This run uses the IHP SG13G2 PDK with a modified .lib file. The gates' delay, capacitance and power values were changed, so the results differ from those of the original IHP SG13G2. The other PDK files (.lef, .gds, wire RC) are unchanged.

### src/rtl/bus_xbar_fsm_if.sv
// CPU-side access port of the bus crossbar: valid/ready request with a
// one-cycle rvalid response carrying rdata/error.
interface bus_xbar_fsm_if #(
  parameter int XLEN = 32
);
  logic              acs_valid;
  logic              acs_ready;
  logic              acs_wr;
  logic [XLEN/8-1:0] acs_bytes;
  logic [XLEN-1:0]   acs_addr;
  logic [XLEN-1:0]   acs_wdata;
  logic              acs_rvalid;
  logic [XLEN-1:0]   acs_rdata;
  logic              acs_error;

  // The CPU / load-store unit side issues requests.
  modport master (
    output acs_valid, acs_wr, acs_bytes, acs_addr, acs_wdata,
    input  acs_ready, acs_rvalid, acs_rdata, acs_error
  );

  // The crossbar accepts requests and returns responses.
  modport slave (
    input  acs_valid, acs_wr, acs_bytes, acs_addr, acs_wdata,
    output acs_ready, acs_rvalid, acs_rdata, acs_error
  );
endinterface

### src/rtl/bus_xbar_fsm.sv
// Registered address-decode crossbar. One CPU access in flight at a time:
// the address MSBs select one of NSLV slave ports, the select is held until
// that slave answers (or the access times out), and the result is returned
// to the CPU as a single rvalid pulse. Unmapped addresses answer with error.
module bus_xbar_fsm #(
  parameter int                    XLEN     = 32,
  parameter int                    NSLV     = 4,
  parameter int                    SEL_W    = 5,
  parameter logic [NSLV*SEL_W-1:0] SLV_BASE = {5'b10110, 5'b10100, 5'b10000, 5'b00000},
  parameter logic [NSLV-1:0]       SLV_EN   = 4'b0111,
  parameter int                    TIMEOUT  = 255
) (
  input  logic                 clk,
  input  logic                 rst_n,
  bus_xbar_fsm_if.slave        acs,
  output logic [NSLV-1:0]      s_cen,
  output logic                 s_wr,
  output logic [XLEN/8-1:0]    s_strb,
  output logic [31-SEL_W:0]    s_addr,
  output logic [XLEN-1:0]      s_wdata,
  input  logic [NSLV*XLEN-1:0] s_rdata,
  input  logic [NSLV-1:0]      s_rvalid,
  input  logic [NSLV-1:0]      s_error
);

  // Counter only needs to reach TIMEOUT-1; keep at least one bit so a
  // disabled timeout still elaborates cleanly.
  localparam int              CNT_W   = (TIMEOUT > 0) ? $clog2(TIMEOUT + 1) : 1;
  localparam logic [CNT_W-1:0] TO_LAST = CNT_W'((TIMEOUT > 0) ? TIMEOUT - 1 : 0);

  typedef enum logic [1:0] {
    IDLE = 2'd0,
    BUSY = 2'd1,
    ERR  = 2'd2,
    RESP = 2'd3
  } state_t;

  state_t           state;
  logic [CNT_W-1:0] cnt;
  logic             rvalid_q;
  logic [XLEN-1:0]  rdata_q;
  logic             error_q;

  logic [NSLV-1:0]  hit_oh;
  logic             hit;
  logic             hi_ok;
  logic             sel_rvalid;
  logic             sel_error;
  logic [XLEN-1:0]  sel_rdata;

  assign acs.acs_ready  = (state == IDLE);
  assign acs.acs_rvalid = rvalid_q;
  assign acs.acs_rdata  = rdata_q;
  assign acs.acs_error  = error_q;

  // On RV64 the upper address word must be a sign extension of the low
  // word (all zeros or all ones); anything else is outside the bus map.
  if (XLEN > 32) begin : g_hi_chk
    logic [XLEN-33:0] addr_hi;
    assign addr_hi = acs.acs_addr[XLEN-1:32];
    assign hi_ok   = (addr_hi == '0) || (addr_hi == '1);
  end else begin : g_no_hi_chk
    assign hi_ok = 1'b1;
  end

  // Address decode: first enabled slot whose base matches the MSBs wins.
  always_comb begin
    // NOTE: every variable written here gets a default first so no path
    // leaves it unassigned, which would otherwise infer a latch.
    hit_oh = '0;
    hit    = 1'b0;
    for (int k = 0; k < NSLV; k++) begin
      if (!hit && SLV_EN[k] &&
          (acs.acs_addr[31 -: SEL_W] == SLV_BASE[k*SEL_W +: SEL_W])) begin
        hit_oh[k] = 1'b1;
        hit       = 1'b1;
      end
    end
  end

  // Response mux: only the currently selected slot is visible, so strobes
  // on other slots are masked out by the one-hot select.
  always_comb begin
    sel_rvalid = |(s_rvalid & s_cen);
    sel_error  = |(s_error & s_cen);
    sel_rdata  = '0;
    for (int k = 0; k < NSLV; k++) begin
      if (s_cen[k]) begin
        sel_rdata = sel_rdata | s_rdata[k*XLEN +: XLEN];
      end
    end
  end

  // Access FSM with registered slave-side and CPU-response outputs.
  always_ff @(posedge clk or negedge rst_n) begin
    if (!rst_n) begin
      state    <= IDLE;
      cnt      <= '0;
      s_cen    <= '0;
      s_wr     <= 1'b0;
      s_strb   <= '0;
      s_addr   <= '0;
      s_wdata  <= '0;
      rvalid_q <= 1'b0;
      rdata_q  <= '0;
      error_q  <= 1'b0;
    end else begin
      // NOTE: non-blocking assignments throughout so every register sees
      // the pre-edge value of every other; this default is overridden below.
      rvalid_q <= 1'b0;
      case (state)
        IDLE: begin
          if (acs.acs_valid) begin
            s_wr    <= acs.acs_wr;
            s_strb  <= acs.acs_bytes;
            s_addr  <= acs.acs_addr[31-SEL_W:0];
            s_wdata <= acs.acs_wdata;
            cnt     <= '0;
            if (hit && hi_ok) begin
              s_cen <= hit_oh;
              state <= BUSY;
            end else begin
              state <= ERR;
            end
          end
        end

        BUSY: begin
          if (cnt != '1) begin
            cnt <= cnt + 1'b1;
          end
          // A completion in the threshold cycle takes priority over timeout.
          if (sel_rvalid) begin
            rdata_q  <= s_wr ? '0 : sel_rdata;
            error_q  <= sel_error;
            s_cen    <= '0;
            rvalid_q <= 1'b1;
            state    <= RESP;
          end else if ((TIMEOUT != 0) && (cnt == TO_LAST)) begin
            rdata_q  <= '0;
            error_q  <= 1'b1;
            s_cen    <= '0;
            rvalid_q <= 1'b1;
            state    <= RESP;
          end
        end

        ERR: begin
          rdata_q  <= '0;
          error_q  <= 1'b1;
          rvalid_q <= 1'b1;
          state    <= RESP;
        end

        RESP: begin
          state <= IDLE;
        end

        default: begin
          state <= IDLE;
        end
      endcase
    end
  end

endmodule

### src/flat_wrapper.sv
// flat-port wrapper written by rule: the top's interface ports become plain ports
module bus_xbar_fsm_flat 
#(
  parameter int                    XLEN     = 32,
  parameter int                    NSLV     = 4,
  parameter int                    SEL_W    = 5,
  parameter logic [NSLV*SEL_W-1:0] SLV_BASE = {5'b10110, 5'b10100, 5'b10000, 5'b00000},
  parameter logic [NSLV-1:0]       SLV_EN   = 4'b0111,
  parameter int                    TIMEOUT  = 255
)
  (clk, rst_n, s_cen, s_wr, s_strb, s_addr, s_wdata, s_rdata, s_rvalid, s_error, acs_acs_valid, acs_acs_wr, acs_acs_bytes, acs_acs_addr, acs_acs_wdata, acs_acs_ready, acs_acs_rvalid, acs_acs_rdata, acs_acs_error);
  bus_xbar_fsm_if #(.XLEN(XLEN)) acs_i ();
  input  logic clk;
  input  logic rst_n;
  output logic [NSLV-1:0] s_cen;
  output logic s_wr;
  output logic [XLEN/8-1:0] s_strb;
  output logic [31-SEL_W:0] s_addr;
  output logic [XLEN-1:0] s_wdata;
  input  logic [NSLV*XLEN-1:0] s_rdata;
  input  logic [NSLV-1:0] s_rvalid;
  input  logic [NSLV-1:0] s_error;
  input wire logic [$bits(acs_i.acs_valid)-1:0] acs_acs_valid;
  input wire logic [$bits(acs_i.acs_wr)-1:0] acs_acs_wr;
  input wire logic [$bits(acs_i.acs_bytes)-1:0] acs_acs_bytes;
  input wire logic [$bits(acs_i.acs_addr)-1:0] acs_acs_addr;
  input wire logic [$bits(acs_i.acs_wdata)-1:0] acs_acs_wdata;
  output wire logic [$bits(acs_i.acs_ready)-1:0] acs_acs_ready;
  output wire logic [$bits(acs_i.acs_rvalid)-1:0] acs_acs_rvalid;
  output wire logic [$bits(acs_i.acs_rdata)-1:0] acs_acs_rdata;
  output wire logic [$bits(acs_i.acs_error)-1:0] acs_acs_error;
  assign acs_i.acs_valid = acs_acs_valid;
  assign acs_i.acs_wr = acs_acs_wr;
  assign acs_i.acs_bytes = acs_acs_bytes;
  assign acs_i.acs_addr = acs_acs_addr;
  assign acs_i.acs_wdata = acs_acs_wdata;
  assign acs_acs_ready = acs_i.acs_ready;
  assign acs_acs_rvalid = acs_i.acs_rvalid;
  assign acs_acs_rdata = acs_i.acs_rdata;
  assign acs_acs_error = acs_i.acs_error;
  bus_xbar_fsm #(.XLEN(XLEN), .NSLV(NSLV), .SEL_W(SEL_W), .SLV_BASE(SLV_BASE), .SLV_EN(SLV_EN), .TIMEOUT(TIMEOUT)) u_core (.clk(clk), .rst_n(rst_n), .acs(acs_i), .s_cen(s_cen), .s_wr(s_wr), .s_strb(s_strb), .s_addr(s_addr), .s_wdata(s_wdata), .s_rdata(s_rdata), .s_rvalid(s_rvalid), .s_error(s_error));
endmodule
### config.mk
export PLATFORM = ihp-sg13g2
export DESIGN_NAME = bus_xbar_fsm_flat
export DESIGN_NICKNAME = d
export VERILOG_FILES = /design/src/rtl/bus_xbar_fsm_if.sv /design/src/rtl/bus_xbar_fsm.sv /design/src/flat_wrapper.sv
export SDC_FILE = /design/constraint.sdc
export NUM_CORES = 1
export LEC_CHECK = 0
export BUFFER_PORTS_ARGS = -buffer_cell sg13g2_buf_4
export CELL_PAD_IN_SITES_DETAIL_PLACEMENT = 1
export CELL_PAD_IN_SITES_GLOBAL_PLACEMENT = 1
export CORE_MARGIN = 20
export CORE_UTILIZATION = 36
export DETAILED_ROUTE_END_ITERATION = 8
export GPL_TIMING_DRIVEN = 0
export LIB_FILES = /design/modified/sg13g2_stdcell_typ_1p20V_25C.lib
export PLACE_DENSITY = 0.84
export SETUP_SLACK_MARGIN = 0.15
export SKIP_CTS_REPAIR_TIMING = 1
export SYNTH_ARGS = -nofsm -noshare
export SYNTH_HDL_FRONTEND = slang
export SYNTH_SLANG_ARGS = --single-unit
### constraint.sdc
create_clock -name clk -period 2.2 [get_ports clk]
set_input_delay 0.33 -clock clk [delete_from_list [all_inputs] [get_ports clk]]
set_output_delay 0.33 -clock clk [all_outputs]
set_load 0.1 [all_outputs]
### ihp-sg13g2_excerpts/config.mk
# Some lines of ihp-sg13g2/config.mk
# The design's config.mk overrides what is set with ?=.
export DONT_USE_CELLS += \
sg13g2_lgcp_1 \
sg13g2_sighold \
sg13g2_slgcp_1 \
sg13g2_dfrbp_2
export IO_PLACER_V ?= Metal2
export IO_PLACER_H ?= Metal3
export MIN_ROUTING_LAYER    ?= Metal2
export MAX_ROUTING_LAYER    ?= Metal5
### ihp-sg13g2_excerpts/tech.lef
# Some lines of ihp-sg13g2/lef/sg13g2_tech.lef
LAYER Metal2
  TYPE ROUTING ;
  DIRECTION VERTICAL ;
  PITCH 0.48 ;
  WIDTH 0.20 ;
END Metal2
LAYER Metal3
  TYPE ROUTING ;
  DIRECTION HORIZONTAL ;
  PITCH 0.42 ;
  WIDTH 0.20 ;
END Metal3
LAYER Metal4
  TYPE ROUTING ;
  DIRECTION VERTICAL ;
  PITCH 0.48 ;
  WIDTH 0.20 ;
END Metal4
LAYER Metal5
  TYPE ROUTING ;
  DIRECTION HORIZONTAL ;
  PITCH 0.42 ;
  WIDTH 0.20 ;
END Metal5
# Some lines of ihp-sg13g2/lef/sg13g2_stdcell.lef
SITE CoreSite
  CLASS CORE ;
  SIZE 0.48 BY 3.78 ;
END CoreSite
### ihp-sg13g2_excerpts/setRC.tcl
# Some lines of ihp-sg13g2/setRC.tcl
# kohm/um and pF/um, for estimates until the routed wires are extracted.
set_layer_rc -layer Metal2 -resistance 2.53519E-03 -capacitance 1.69121E-04
set_layer_rc -layer Metal3 -resistance 1.54329E-03 -capacitance 1.82832E-04
set_layer_rc -layer Metal4 -resistance 6.31424E-04 -capacitance 1.66454E-04
set_layer_rc -layer Metal5 -resistance 6.84051E-04 -capacitance 8.57431E-05
set_wire_rc -signal -resistance 2.07259E-03 -capacitance 1.73072E-04
set_wire_rc -clock -resistance 2.48603E-03 -capacitance 1.44812E-04
### ihp-sg13g2_excerpts/modified/cells.lib
/* modified .lib: these are not the original PDK's values */
/* Excerpt of the modified library that the flow read. Cells: for some kinds of gate, the type with
   the most total area after synthesis (run 1). Some cells of the worst setup path after layout (run
   1) are included. Some of that path's arcs have their delay table, with only the index points near
   the path's slews and loads. Of an arc's conditions, only those that set its delay on the path are
   kept. The other tables are samples, cut to their first index points. Everything else is left out.
   */
/* /design/modified/sg13g2_stdcell_typ_1p20V_25C.lib (modified) */
library (sg13g2_stdcell_typ_1p20V_25C) {
  delay_model : table_lookup;
  capacitive_load_unit (1,pf);
  leakage_power_unit : "1pW";
  time_unit : "1ns";
  voltage_unit : "1V";
  nom_voltage : 1.2;
  power_lut_template (POWER_7x7ds1) {
    variable_1 : input_transition_time;
    variable_2 : total_output_net_capacitance;
  }
  lu_table_template (TIMING_DELAY_7x7ds1) {
    variable_1 : input_net_transition;
    variable_2 : total_output_net_capacitance;
  }
  power_lut_template (passive_POWER_7x1ds1) {
    variable_1 : input_transition_time;
  }
  cell (sg13g2_a22oi_1) {
    area : 10.8486;
    cell_leakage_power : 223.573;
    pin (Y) {
      direction : "output";
      function : "!((A1*A2)+(B1*B2))";
      timing () {
        related_pin : "A1";
        timing_sense : negative_unate;
        timing_type : combinational;
        cell_rise (TIMING_DELAY_7x7ds1) {
          index_1 ("0.0186, 0.0966");
          index_2 ("0.001, 0.0234");
          values ( \
            "0.0443417, 0.152151", \
            "0.067263, 0.179462" \
          );
        }
      }
    }
    pin (A1) {
      direction : "input";
      capacitance : 0.00282429;
    }
    pin (A2) {
      direction : "input";
      capacitance : 0.00281708;
    }
    pin (B1) {
      direction : "input";
      capacitance : 0.00276446;
    }
    pin (B2) {
      direction : "input";
      capacitance : 0.002744;
    }
  }
  cell (sg13g2_and2_1) {
    area : 9.072;
    pin (X) {
      direction : "output";
      function : "(A*B)";
      timing () {
        related_pin : "B";
        timing_sense : positive_unate;
        timing_type : combinational;
        cell_rise (TIMING_DELAY_7x7ds1) {
          index_1 ("0.0966, 0.174, 0.3294, 0.6408");
          index_2 ("0.001, 0.0234");
          values ( \
            "0.134352, 0.226266", \
            "0.162175, 0.255671", \
            "0.202308, 0.299136", \
            "0.257261, 0.364302" \
          );
        }
      }
    }
    pin (A) {
      direction : "input";
      capacitance : 0.00249171;
    }
    pin (B) {
      direction : "input";
      capacitance : 0.0024854;
    }
  }
  cell (sg13g2_and4_1) {
    area : 14.5152;
    cell_leakage_power : 161.024;
    pin (X) {
      direction : "output";
      function : "(A*B*C*D)";
    }
    pin (A) {
      direction : "input";
      capacitance : 0.00232237;
    }
    pin (B) {
      direction : "input";
      capacitance : 0.00244587;
    }
    pin (C) {
      direction : "input";
      capacitance : 0.00244137;
    }
    pin (D) {
      direction : "input";
      capacitance : 0.00244917;
    }
  }
  cell (sg13g2_buf_1) {
    area : 7.2576;
    pin (X) {
      direction : "output";
      function : "A";
      timing () {
        related_pin : "A";
        timing_sense : positive_unate;
        timing_type : combinational;
        cell_rise (TIMING_DELAY_7x7ds1) {
          index_1 ("0.0186, 0.0966");
          index_2 ("0.039, 0.0648, 0.108, 0.18");
          values ( \
            "0.157302, 0.228511, 0.347459, 0.545706", \
            "0.190946, 0.262043, 0.381174, 0.579324" \
          );
        }
      }
    }
    pin (A) {
      direction : "input";
      capacitance : 0.00199178;
    }
  }
  cell (sg13g2_buf_8) {
    area : 23.5872;
    cell_leakage_power : 1309.18;
    pin (X) {
      direction : "output";
      function : "A";
      timing () {
        related_pin : "A";
        timing_sense : positive_unate;
        timing_type : combinational;
        cell_rise (TIMING_DELAY_7x7ds1) {
          index_1 ("0.0186, 0.0966");
          index_2 ("0.001, 0.1872");
          values ( \
            "0.0553117, 0.127424", \
            "0.0927417, 0.166018" \
          );
        }
      }
    }
    pin (A) {
      direction : "input";
      capacitance : 0.00753789;
    }
  }
  cell (sg13g2_dfrbpq_1) {
    area : 48.9888;
    cell_leakage_power : 515.621;
    pin (Q) {
      direction : "output";
      function : "IQ";
      timing () {
        related_pin : "CLK";
        timing_sense : non_unate;
        timing_type : rising_edge;
        cell_fall (TIMING_DELAY_7x7ds1) {
          index_1 ("0.0186, 0.0966, 0.174");
          index_2 ("0.001, 0.0234");
          values ( \
            "0.185142, 0.250942", \
            "0.230273, 0.296224", \
            "0.260612, 0.326528" \
          );
        }
      }
    }
    pin (CLK) {
      direction : "input";
      capacitance : 0.00243732;
      internal_power () {
        rise_power (passive_POWER_7x1ds1) {
          index_1 ("0.0186, 0.0966, 0.174");
          values ( \
            "0.00839557, 0.00810198, 0.00812204" \
          );
        }
      }
    }
    pin (D) {
      direction : "input";
      capacitance : 0.00124927;
    }
    pin (RESET_B) {
      direction : "input";
      capacitance : 0.00447626;
    }
    ff (IQ,IQN) {
      clear : "RESET_B'";
      clocked_on : "CLK";
      next_state : "D";
    }
  }
  cell (sg13g2_inv_1) {
    area : 5.4432;
    cell_leakage_power : 78.754;
    pin (Y) {
      direction : "output";
      function : "!(A)";
      timing () {
        related_pin : "A";
        timing_sense : negative_unate;
        timing_type : combinational;
        cell_rise (TIMING_DELAY_7x7ds1) {
          index_1 ("0.0186, 0.0966");
          index_2 ("0.001, 0.0234, 0.039");
          values ( \
            "0.0211816, 0.0874438, 0.131981", \
            "0.0410284, 0.1312, 0.177512" \
          );
        }
      }
    }
    pin (A) {
      direction : "input";
      capacitance : 0.00243733;
    }
  }
  cell (sg13g2_mux2_1) {
    area : 18.144;
    cell_leakage_power : 310.387;
    pin (X) {
      direction : "output";
      function : "(!S*A0)+(S*A1)";
      timing () {
        related_pin : "S";
        timing_sense : negative_unate;
        timing_type : combinational;
        when : "(A0 * !A1)";
        cell_fall (TIMING_DELAY_7x7ds1) {
          index_1 ("0.174, 0.3294");
          index_2 ("0.001, 0.0234, 0.039");
          values ( \
            "0.154613, 0.207322, 0.236441", \
            "0.179026, 0.23181, 0.260849" \
          );
        }
      }
      internal_power () {
        related_pin : "S";
        rise_power (POWER_7x7ds1) {
          index_1 ("0.0186, 0.0966, 0.174");
          index_2 ("0.001, 0.0234, 0.039");
          values ( \
            "0.0133429, 0.0139023, 0.0139428", \
            "0.0132086, 0.0137397, 0.0138255", \
            "0.0131627, 0.0135898, 0.0136803" \
          );
        }
      }
    }
    pin (A0) {
      direction : "input";
      capacitance : 0.00328105;
    }
    pin (A1) {
      direction : "input";
      capacitance : 0.00340384;
    }
    pin (S) {
      direction : "input";
      capacitance : 0.00595937;
    }
  }
  cell (sg13g2_nand2_1) {
    area : 7.2576;
    cell_leakage_power : 174.678;
    pin (Y) {
      direction : "output";
      function : "!(A*B)";
      timing () {
        related_pin : "A";
        timing_sense : negative_unate;
        timing_type : combinational;
        cell_rise (TIMING_DELAY_7x7ds1) {
          index_1 ("0.0186, 0.0966");
          index_2 ("0.001, 0.0234");
          values ( \
            "0.0174929, 0.0668824", \
            "0.0336533, 0.099725" \
          );
        }
      }
      internal_power () {
        related_pin : "B";
        rise_power (POWER_7x7ds1) {
          index_1 ("0.0186, 0.0966, 0.174");
          index_2 ("0.001, 0.0234");
          values ( \
            "0.00147698, 0.00158869", \
            "0.00136147, 0.00148561", \
            "0.00144956, 0.00143892" \
          );
        }
      }
    }
    pin (A) {
      direction : "input";
      capacitance : 0.00337654;
    }
    pin (B) {
      direction : "input";
      capacitance : 0.0034844;
    }
  }
  cell (sg13g2_nor2_1) {
    area : 7.2576;
    cell_leakage_power : 152.579;
    pin (Y) {
      direction : "output";
      function : "!(A+B)";
    }
    pin (A) {
      direction : "input";
      capacitance : 0.00304068;
    }
    pin (B) {
      direction : "input";
      capacitance : 0.00291906;
    }
  }
  cell (sg13g2_nor2_2) {
    area : 10.8864;
    pin (Y) {
      direction : "output";
      function : "!(A+B)";
      timing () {
        related_pin : "B";
        timing_sense : negative_unate;
        timing_type : combinational;
        cell_rise (TIMING_DELAY_7x7ds1) {
          index_1 ("0.0186, 0.0966");
          index_2 ("0.0234, 0.039");
          values ( \
            "0.132092, 0.192817", \
            "0.177212, 0.2393" \
          );
        }
      }
    }
    pin (A) {
      direction : "input";
      capacitance : 0.00580332;
    }
    pin (B) {
      direction : "input";
      capacitance : 0.00560432;
    }
  }
  cell (sg13g2_o21ai_1) {
    area : 9.072;
    cell_leakage_power : 182.362;
    pin (Y) {
      direction : "output";
      function : "!((A1+A2)*B1)";
      timing () {
        related_pin : "A1";
        timing_sense : negative_unate;
        timing_type : combinational;
        cell_rise (TIMING_DELAY_7x7ds1) {
          index_1 ("0.0186, 0.0966");
          index_2 ("0.001, 0.0234, 0.039");
          values ( \
            "0.0675099, 0.225863, 0.334294", \
            "0.0963018, 0.258592, 0.367309" \
          );
        }
      }
    }
    pin (A1) {
      direction : "input";
      capacitance : 0.0028321;
    }
    pin (A2) {
      direction : "input";
      capacitance : 0.0028061;
    }
    pin (B1) {
      direction : "input";
      capacitance : 0.00269609;
    }
  }
  cell (sg13g2_or3_1) {
    area : 12.7008;
    cell_leakage_power : 258.477;
    pin (X) {
      direction : "output";
      function : "(A+B+C)";
      timing () {
        related_pin : "A";
        timing_sense : positive_unate;
        timing_type : combinational;
        cell_rise (TIMING_DELAY_7x7ds1) {
          index_1 ("0.0186, 0.0966");
          index_2 ("0.001, 0.0234, 0.039");
          values ( \
            "0.075531, 0.15467, 0.205811", \
            "0.123367, 0.202968, 0.254062" \
          );
        }
      }
    }
    pin (A) {
      direction : "input";
      capacitance : 0.00212727;
    }
    pin (B) {
      direction : "input";
      capacitance : 0.00207266;
    }
    pin (C) {
      direction : "input";
      capacitance : 0.00197053;
    }
  }
  cell (sg13g2_tielo) {
    area : 7.2576;
    cell_leakage_power : 116.853;
    pin (L_LO) {
      direction : "output";
      function : "0";
    }
  }
  cell (sg13g2_xor2_1) {
    area : 14.5152;
    cell_leakage_power : 314.189;
    pin (X) {
      direction : "output";
      function : "(A^B)";
      timing () {
        related_pin : "A";
        timing_sense : non_unate;
        timing_type : combinational;
        cell_rise (TIMING_DELAY_7x7ds1) {
          index_1 ("0.0186, 0.0966, 0.174");
          index_2 ("0.001, 0.0234");
          values ( \
            "0.0728205, 0.236427", \
            "0.108301, 0.277471", \
            "0.130014, 0.312021" \
          );
        }
      }
    }
    pin (A) {
      direction : "input";
      capacitance : 0.00465367;
    }
    pin (B) {
      direction : "input";
      capacitance : 0.00415984;
    }
  }
}
(results with the modified .lib)
Use of the excerpt's cells after synthesis (run 1)
- cells by type (cell type ; number ; total area (µm²)):
    dfrbpq_1 ; 111 ; 5437.8
    mux2_1 ; 65 ; 1179.4
    nand2_1 ; 109 ; 791.1
    o21ai_1 ; 46 ; 417.3
    a22oi_1 ; 35 ; 379.7
    buf_8 ; 11 ; 259.5
    buf_1 ; 25 ; 181.4
    and4_1 ; 3 ; 43.5
    xor2_1 ; 3 ; 43.5
    and2_1 ; 3 ; 27.2
    inv_1 ; 4 ; 21.8
    nor2_1 ; 3 ; 21.8
    nor2_2 ; 2 ; 21.8
    or3_1 ; 1 ; 12.7
    tielo ; 1 ; 7.3
    types not in the excerpt (12) ; 73 ; 843.7
    total ; 495 ; 9689.4

Cell delays on the worst setup path of the routed design (run 1)
Extracted parasitics: loads include the wires, and delays are computed at the effective capacitance, not at the whole load.
- path type: reg-to-reg
- launch clock arrival: 0.2704 ns
- arcs (cell type ; pins ; transitions ; wire delay to the input (ns) ; slew at the input (ns) ; load (pF) ; arc delay (ns)):
    dfrbpq_1 ; CLK to Q ; rise to fall ; 0.0000 ; 0.0291 ; 0.0124 ; 0.2246
    buf_8 ; A to X ; fall to fall ; 0.0002 ; 0.0556 ; 0.0349 ; 0.0916
    nor2_2 ; B to Y ; fall to rise ; 0.0005 ; 0.0286 ; 0.0312 ; 0.1682
    and2_1 ; B to X ; rise to rise ; 0.0004 ; 0.1891 ; 0.0082 ; 0.1961
    buf_8 ; A to X ; rise to rise ; 0.0000 ; 0.0636 ; 0.0532 ; 0.0969
    buf_16 ; A to X ; rise to rise ; 0.0005 ; 0.0394 ; 0.0232 ; 0.0697
    buf_1 ; A to X ; rise to rise ; 0.0002 ; 0.0204 ; 0.0880 ; 0.2924
    buf_16 ; A to X ; rise to rise ; 0.0011 ; 0.3567 ; 0.0214 ; 0.1606
    buf_1 ; A to X ; rise to rise ; 0.0003 ; 0.0350 ; 0.0619 ; 0.2266
    mux2_1 ; S to X ; rise to fall ; 0.0018 ; 0.2535 ; 0.0078 ; 0.1830
- arrival time: 1.9853 ns
- required time: 2.3327 ns
- path slack: 0.3474 ns

(results with the modified .lib)
==> out/metrics.csv, run 1 <==
stage,metric,value,unit
cts,"Reg clk slew, reported paths",0.03,ns
layout,antenna cells,0,
synth,"count leader, synth",dfrbpq_1,
sta,Worst-Margin Slew,0.3567,ns
global_routing,first-pass GRT wire length,44510,µm
synth,synth top area cells,"dfrbpq_1 56%, mux2_1 12%, nand2_1 8.2%",
synth,unique cell type count in the Yosys netlist,27,
layout,layout cell share with drive strength beyond 1,37.56,%
pwr,Comb power frac,54.8,%
pwr,Reg power frac,28.9,%
cts,total CTS buffers,17,
sta,Fmax,539.8,MHz
job,maxcap violations,0,
outcome,status,"complete, but fails checks",
die,Starting Density,37.29,%
layout,# fillers,1639,
drt,via count,4936,
placed_design,gpl congestion,0.5811,
die,IO Pins,311,
synth,"area leader, netlist",dfrbpq_1,
worst_setup_path,Critical Path RT,2.33,ns
synth,post-synth top area share,56.12,%
pwr,P per Cell Area,747.7,nW/µm²
worst_setup_path,CP Launch Point,u_core.state[1],
pwr,clock network power share,16.3,%
pwr,sw frac,42.33,%
cts,clk sink count,111,
pwr,switching power,0.004678,W
placed_design,HPWL after detailed placement,26220,µm
global_routing,Global Route Usage Sum,9.711,%
hold_path,Worst Hold Class,input pin to register,
worst_setup_path,CP max FO,8,
die,die area,41640,µm²
cts,H-Tree Depth,4,
drt,DRC viols,0,
layout,multi-input logic area,3556,µm²
sta,Max Clock Skew,0.003184,ns
drt,post-DR vias/cell,5.904,
drt,DRT antenna net count,0,
global_routing,largest net degree at the start of global routing,17,
placed_design,port bufs,274,
global_routing,vias in the first global route,5356,
synth,yosys warns,1,
synth,post-synthesis net count,703,
worst_setup_path,CP startpoint kind,register,
worst_setup_path,endpoint class of the critical path,register,
synth,synth cell count leaders,"111 x dfrbpq_1, 109 x nand2_1, 65 x mux2_1",
sta,Final Hold Fails,0,
cts,Clock Tree Buf Depth,2,
synth,Post-synth top flop,dfrbpq_1,
synth,Post-Syn Area,9691,µm²
layout,nets,1045,
synth,Avg Inst Size Synth,19.58,µm²
cts,Root Driver,buf_8,
sta,Max Transition Viols Final,0,
worst_setup_path,Reg2Reg Setup Slack,0.35,ns
synth,register area share after synthesis,56.12,%
die,tap cells,0,
sta,normalized max-slew margin,85.78,%
worst_setup_path,R2R depth,9,
sta,Final setup viols,0,
pwr,VDD IR max,9719,µV
die,Die Span X,204.1,µm
drt,Metal3 Routed Length,10650,µm
global_routing,initial antenna violation count,0,
die,Chip Height,204.1,µm
worst_setup_path,crit path kind,register to register,
sta,RSZ-0062 raised after global routing,no,
worst_setup_path,reg2reg start,u_core.state[1],
layout,combined flip-flop and latch cell area,5438,µm²
synth,post-synthesis cell count,495,
layout,"Cell Count, Final, Fillers Out",836,
global_routing,GR Overflow Total,0,
worst_setup_path,Critical Path End,u_core.s_addr[12],
die,core area,25990,µm²
worst_setup_path,worst r2r dst,u_core.s_addr[12],
sta,final cycle utilization of the critical path,84.21,%
pwr,Final Power,0.01105,W
drt,DR iter-0 viols,237,
synth,Seq cells post-synth,111,
sta,max-fanout violation count,1,
drt,routed wire length per instance,36.50,µm
layout,Area Growth Syn to Fin,52.50,%
drt,wire length on Metal2,19020,µm
placed_design,post-placement cell count,818,
die,# rows,42,
cts,CTS tree,built,
cts,clock latency on the worst-skew pair,0.27,ns
sta,Tmin final,1.853,ns
worst_setup_path,Critical Path AT,1.99,ns
pwr,Int Power,0.006371,W
layout,Post-Route Utilization,56.87,%
pwr,Lkg Pwr,1447,nW
drt,first-pass detailed-route iteration total,5,
drt,WL Metal4,847,µm
outcome,failing checks,fanout limit,
sta,final setup TNS,0,ns
drt,WL final,30510,µm
==> registers in the layout, summed over array words and instances (netlist names) <==
register / count
u_core.acs.acs_error: 1
u_core.s_strb: 4
u_core.s_cen: 3
u_core.s_addr: 27
u_core.state: 2
u_core.s_wr: 1
u_core.acs.acs_rvalid: 1
u_core.acs.acs_rdata: 32
u_core.s_wdata: 32
u_core.cnt: 8
==> layout make-up <==
| class | count | area share (%) |
|---|---|---|
| plain buffers | 45 | 4.518 |
| clock buffers | 17 | 5.071 |
| clock inverters | 1 | 0.03683 |
| inverters | 4 | 0.1473 |
| multi-input cells | 334 | 24.06 |
| flip-flops and latches | 111 | 36.80 |
| tie cells | 1 | 0.04911 |
| repair buffers | 323 | 29.32 |
==> layout by cell type (no fill, tap or decap), drive strengths merged <==
cell    instances
nand3          36
o21ai          46
or3             1
and4            3
xnor2           2
a21o            2
buf           385
xor2            3
nand2b          5
inv             5
tielo           1
or2             1
mux2           65
nand2         109
nand4           6
a21oi           7
dfrbpq        111
a22oi          35
nor2b           2
nor2            5
and2            3
nor3            3
==> layer usage <==
metal   GRT usage (%)  vias to the layer above  part of all wire [%]
Metal5              0                        -                     0
Metal4         0.2118                        0                   2.8
Metal3          12.30                       93                    35
Metal2          28.23                     2347                    62
Metal1              -                     2496                     -
==> critical path: stages, from the launching register on <==
cell and delay [ns]:
dfrbpq_1 0.22, buf_8 0.09, nor2_2 0.17, and2_1 0.20
buf_8 0.10, buf_16 0.07, buf_1 0.29, buf_16 0.16
buf_1 0.23, mux2_1 0.18
==> through the flow <==
stage	setup slack [ns]	cell area, µm²	hold slack [ns]
after floorplan	0.6227	9691	0.3262
after global placement	0.8870	13670	0.3149
after detailed placement	0.3200	14020	0.3177
after CTS	0.3296	14780	0.2057
after global routing	0.2423	14780	0.1979
final	0.3474	14780	0.2307
==> power by group through the flow <==
stage	sequential [W]	combinational (W)	clock [W]
5_1_grt	0.00327	0.00630	0.00189
3_5_place_dp	0.00322	0.00607	0
3_3_place_gp	0.00319	0.00584	0
4_1_cts	0.00321	0.00609	0.00183
6_report	0.00320	0.00606	0.00180
2_1_floorplan	0.00563	0.00171	0
==> cell families (layout without fill, tap and decap cells) <==
group	Yosys count	count (layout)	synth area share, %
AO/OA/AOI/OAI	90	90	9.143
buffers and inverters	49	390	7.116
other	1	1	0.07490
multiplexers	65	65	12.17
AND/OR/NAND/NOR	174	174	14.62
flip-flops	111	111	56.12
XOR/XNOR	5	5	0.7490
==> how the worst min path moves through the flow <==
stage / slack, ns / startpoint / end / cells past startpoint
after floorplan: 0.33 / u_core.cnt[7] / u_core.cnt[7] / 2
after global placement: 0.31 / u_core.acs.acs_rdata[19] / u_core.acs.acs_rdata[19] / 2
after detailed placement: 0.32 / u_core.acs.acs_rdata[25] / u_core.acs.acs_rdata[25] / 2
after CTS: 0.21 / acs_acs_wdata[14] / u_core.s_wdata[14] / 2
after global routing: 0.20 / acs_acs_wdata[3] / u_core.s_wdata[3] / 2
final: 0.23 / acs_acs_addr[8] / u_core.s_addr[8] / 2
(Power assumes the default switching activity.)
==> inputs of run 2 (changes only) <==
- clock period: 2.2 -> 1.9 ns (I/O delays scaled with it)
(results with the modified .lib)
==> run 2 against run 1 <==
Against the previous run:
- the run still ends with fanout limit unresolved
- clock power increased by 16%
- largest cell class unchanged
- combinational power increased by 16%
- utilization about the same
- worst hold slack got worse by 0.046 ns
- critical endpoint is now u_core.acs.acs_rdata[19]
- sequential share of layout area is essentially flat
- total power up 16%
- setup slack lost 0.094 ns
- cell count is the same
- routed wire length up 0.15%
- clock-buffer cell count stayed put
- via count up 0.49%
==> out/metrics.csv, run 2 (synthesized netlist as in run 1, its figures left out) <==
stage,metric,value,unit
hold_path,Worst Hold Class,input pin to register,
sta,Max Transition Viols Final,0,
global_routing,initial antenna violation count,0,
layout,"most common cell after layout, fill and taps aside",buf_4,
worst_setup_path,critical path's largest stage delay,0.28,ns
job,maxcap violations,0,
global_routing,vias in the first global route,5356,
worst_setup_path,combined buffer and inverter count along the critical path,5,
sta,Worst-Margin Slew,0.2918,ns
pwr,Reg power frac,28.9,%
drt,DR iter-0 viols,249,
worst_setup_path,Worst path top cell family by delay,buffers and inverters,
layout,nets,1045,
die,Chip Height,204.1,µm
sta,Tmin final,1.647,ns
pwr,Int Power,0.007380,W
cts,H-Tree Depth,4,
sta,RSZ-0062 raised after global routing,no,
cts,clock latency on the worst-skew pair,0.27,ns
placed_design,port bufs,274,
cts,"Reg clk slew, reported paths",0.03,ns
drt,first-pass detailed-route iteration total,4,
worst_setup_path,Critical Path RT,2.02,ns
die,die area,41640,µm²
pwr,VDD IR max,11270,µV
global_routing,Global Route Usage Sum,9.711,%
layout,# fillers,1636,
sta,Final setup viols,0,
layout,"commonest cells after routing, fill and taps aside","274 x buf_4, 111 x dfrbpq_1, 109 x nand2_1",
drt,via count,4960,
global_routing,largest net degree at the start of global routing,17,
die,core area,25990,µm²
worst_setup_path,Critical-path top delay cell,dfrbpq_1,
layout,layout cell share with drive strength beyond 1,38.28,%
drt,post-DR vias/cell,5.933,
sta,final cycle utilization of the critical path,86.68,%
worst_setup_path,CP max FO,8,
worst_setup_path,critical-path cell list,and4_1 > buf_2 > nand4_1 > a21oi_1 > buf_8 > buf_2 > buf_8 > buf_1 > o21ai_1,
worst_setup_path,CP startpoint kind,register,
sta,Fmax,607.2,MHz
sta,normalized max-slew margin,88.36,%
drt,DRT antenna net count,0,
sta,final setup TNS,0,ns
pwr,Lkg Pwr,1448,nW
pwr,switching power,0.005429,W
drt,routed wire length per instance,36.56,µm
worst_setup_path,Critical Path AT,1.76,ns
pwr,Final Power,0.01281,W
layout,antenna cells,0,
die,IO Pins,311,
sta,Final Hold Fails,0,
outcome,failing checks,fanout limit,
worst_setup_path,Reg2Reg Setup Slack,0.25,ns
layout,Post-Layout Inst Area,14790,µm²
die,Die Span X,204.1,µm
worst_setup_path,crit path kind,register to register,
cts,Clock Tree Buf Depth,2,
pwr,clock network power share,16.2,%
placed_design,DP Area,14020,µm²
global_routing,first-pass GRT wire length,44510,µm
drt,WL final,30560,µm
die,# rows,42,
placed_design,HPWL after detailed placement,26220,µm
pwr,Comb power frac,54.9,%
cts,Root Driver,buf_8,
sta,max-fanout violation count,1,
cts,total CTS buffers,17,
worst_setup_path,endpoint class of the critical path,register,
layout,Area Growth Syn to Fin,52.61,%
die,Starting Density,37.29,%
cts,clk sink count,111,
cts,CTS tree,built,
outcome,status,"complete, but fails checks",
global_routing,GR Overflow Total,0,
placed_design,gpl congestion,0.5811,
sta,Max Clock Skew,0.003306,ns
drt,DRC viols,0,
pwr,sw frac,42.38,%
pwr,P per Cell Area,866.2,nW/µm²
die,tap cells,0,
## run 2: area by class of cell
class	instances	area [µm²]	share of cell area, %
sequential	111	5438	36.77
timing repair buffer	323	4344	29.37
multi-input combinational	334	3556	24.05
clock buffer	17	749.3	5.067
buffer	45	667.7	4.515
inverter	4	21.77	0.1472
tie	1	7.258	0.04907
clock inverter	1	5.443	0.03681
## run 2: power by group through the flow
stage | sequential [W] | combinational (W) | clock (W)
2_1_floorplan | 0.00652 | 0.00198 | 0
3_3_place_gp | 0.00369 | 0.00677 | 0
3_5_place_dp | 0.00372 | 0.00703 | 0
4_1_cts | 0.00372 | 0.00705 | 0.00212
5_1_grt | 0.00378 | 0.00730 | 0.00219
6_report | 0.00370 | 0.00703 | 0.00208
## run 2: path summary, 6_finish.rpt
| kind | startpoint | endpoint | cells past startpoint |
|---|---|---|---|
| worst max-delay path | u_core.cnt[7] | u_core.acs.acs_rdata[19] | 9 |
| worst min register to register | u_core.acs.acs_rdata[29] | u_core.acs.acs_rdata[29] | 2 |
| worst min-delay path | acs_acs_addr[8] | u_core.s_addr[8] | 2 |
| worst max register to register | u_core.cnt[7] | u_core.acs.acs_rdata[19] | 9 |
| max in group asynchronous | rst_n | u_core.s_wdata[30] | 4 |
| min in group asynchronous | rst_n | u_core.s_wdata[19] | 2 |
## run 2: metrics by stage
stage                     instances  setup slack [ns]  hold WS (ns)  util, %
after floorplan                 495            0.3227        0.3262        -
after global placement          769            0.6320        0.3149    52.60
after detailed placement        818           0.01995        0.3177    53.97
after CTS                       836           0.02965        0.1607    56.87
after global routing            836            0.1594        0.1529    56.91
final                           836            0.2531        0.1844    56.91
## run 2: metal layers
metal   wire [µm]  global-route usage [%]  share of wire [%]
Metal5          6                       0              0.020
Metal4        517                  0.2118                1.7
Metal3      10690                   12.30                 35
Metal2      19350                   28.23                 63
==> inputs of run 3 (changes only) <==
- HOLD_SLACK_MARGIN: unset -> 0.12
- clock period: 1.9 -> 1.6 ns (I/O delays scaled with it)
(results with the modified .lib)
==> run 3 against run 2 <==
Against the previous run:
- the run still ends with fanout limit unresolved
- final area rose by 5.6%
- first-iteration DRC count fell by 18%
- flip-flop and latch count did not move
- maximum frequency rose by 19%
- sequential power rose by 20%
- utilization rose by 3.2 points
- via count rose by 4.5%
- routed wire length rose by 4.0%
==> out/metrics.csv, run 3 (synthesized netlist as in run 1, its figures left out) <==
stage,metric,value,unit
pwr,Lkg Pwr,1373,nW
layout,Area Growth Syn to Fin,61.22,%
sta,max-fanout violation count,1,
layout,"commonest cells after routing, fill and taps aside","277 x buf_4, 109 x nand2_1, 108 x dfrbpq_1",
global_routing,Metal3 Usage GRT,12.80,%
placed_design,post-placement cell count,815,
global_routing,grt Metal2 use,26.23,%
sta,Fmax,720.1,MHz
die,die area,41640,µm²
drt,via count,5183,
sta,Tmin final,1.389,ns
global_routing,Global Route Usage Sum,9.367,%
drt,first-pass detailed-route iteration total,4,
sta,Final setup viols,0,
pwr,P per Cell Area,984.2,nW/µm²
placed_design,port bufs,274,
placed_design,gpl congestion,0.5895,
drt,DR iter-0 viols,204,
sta,Max Clock Skew,0.005886,ns
worst_setup_path,endpoint class of the critical path,register,
worst_setup_path,crit path kind,register to register,
die,core area,25990,µm²
worst_setup_path,worst r2r dst,u_core.acs.acs_rdata[20],
die,Starting Density,37.29,%
sta,RSZ-0062 raised after global routing,no,
sta,normalized max-slew margin,88.31,%
placed_design,HPWL after detailed placement,25260,µm
layout,# fillers,1582,
global_routing,first-pass GRT wire length,42880,µm
worst_setup_path,Reg2Reg Setup Slack,0.21,ns
sta,Final Hold Fails,0,
worst_setup_path,Critical Path RT,1.73,ns
global_routing,busiest grt layer,Metal2,
cts,CTS tree,built,
die,Die Span X,204.1,µm
sta,Worst-Margin Slew,0.2931,ns
layout,"most common cell after layout, fill and taps aside",buf_4,
sta,Max Transition Viols Final,0,
cts,"Reg clk slew, reported paths",0.03,ns
drt,routed wire length per instance,35.86,µm
cts,Clock Tree Buf Depth,2,
cts,Root Driver,buf_8,
drt,DRT antenna net count,0,
outcome,failing checks,fanout limit,
hold_path,worst min-delay path startpoint,acs_acs_wdata[29],
worst_setup_path,CP max FO,8,
die,# rows,42,
worst_setup_path,Critical Path AT,1.52,ns
die,IO Pins,311,
layout,"Cell Count, Final, Fillers Out",886,
global_routing,GR Overflow Total,0,
global_routing,vias in the first global route,5331,
global_routing,initial antenna violation count,0,
layout,nets,1095,
cts,clock latency on the worst-skew pair,0.28,ns
cts,total CTS buffers,17,
hold_path,Worst Hold Class,input pin to register,
layout,layout cell share with drive strength beyond 1,37.13,%
cts,H-Tree Depth,4,
drt,post-DR vias/cell,5.850,
die,tap cells,0,
sta,final cycle utilization of the critical path,86.79,%
die,Chip Height,204.1,µm
outcome,status,"complete, but fails checks",
cts,clk sink count,111,
global_routing,largest net degree at the start of global routing,17,
layout,Post-Route Utilization,60.12,%
drt,DRC viols,0,
worst_setup_path,reg2reg start,u_core.cnt[6],
drt,WL final,31770,µm
hold_path,Hold Path End,u_core.s_wdata[29],
job,maxcap violations,0,
pwr,VDD IR max,8437,µV
worst_setup_path,R2R depth,9,
global_routing,Metal4 GRT Util,0,%
layout,antenna cells,0,
worst_setup_path,CP startpoint kind,register,
hold_path,worst hold stages,2,
## run 3: layout make-up
type	instances	area, µm²	share of cell area, %
sequential	111	5443	34.84
clock buffer	17	749.3	4.796
buffer	45	671.3	4.297
inverter	4	21.77	0.1394
multi-input combinational	334	3562	22.80
clock inverter	1	5.443	0.03484
tie	1	7.258	0.04645
timing repair buffer	373	5164	33.05
## run 3: worst max-delay path by stage
stage | startpoint | to | slack [ns] | depth (start not counted)
4_1_cts | u_core.state[1] | u_core.s_addr[22] | -0.28 | 9
3_5_place_dp | u_core.state[1] | u_core.s_addr[22] | -0.27 | 9
3_3_place_gp | rst_n | u_core.s_wdata[20] | 0.39 | 1
2_1_floorplan | u_core.state[1] | u_core.s_addr[10] | 0.03 | 7
6_report | u_core.cnt[6] | u_core.acs.acs_rdata[20] | 0.21 | 9
5_1_grt | u_core.s_cen[0] | u_core.acs.acs_rdata[18] | 0.15 | 9
## run 3: through the flow
stage	worst slack [ns]	total power [W]	TNS (ns)	hold WS (ns)	instance area, µm²
floorplan	0.02543	0.01010	0	0.3262	9691
global placement	0.3909	0.01240	0	0.3157	13670
detailed placement	-0.2748	0.01273	-8.012	0.3179	14000
CTS	-0.2812	0.01524	-8.158	0.1105	14760
global route	0.1478	0.01593	0	0.1194	15620
finish	0.2113	0.01538	0	0.1378	15620
## run 3: per-layer routing
metal / wire length, µm / vias up
Metal1: - / 2593
Metal2: 19570 / 2521
Metal3: 11650 / 69
Metal4: 552 / 0
Metal5: 0 / -
## run 3: power by group
group / switching [W] / internal (W)
Clock: 0.000719 / 0.00176
Combinational: 0.00536 / 0.00309
Sequential: 0.000430 / 0.00401
## run 3: critical path: stages (launching register included)
cell and delay (ns):
dfrbpq_2 0.25, and4_1 0.22, buf_2 0.10, nand4_1 0.10
a21oi_2 0.08, buf_8 0.08, buf_4 0.12, buf_8 0.09
buf_2 0.12, o21ai_1 0.09
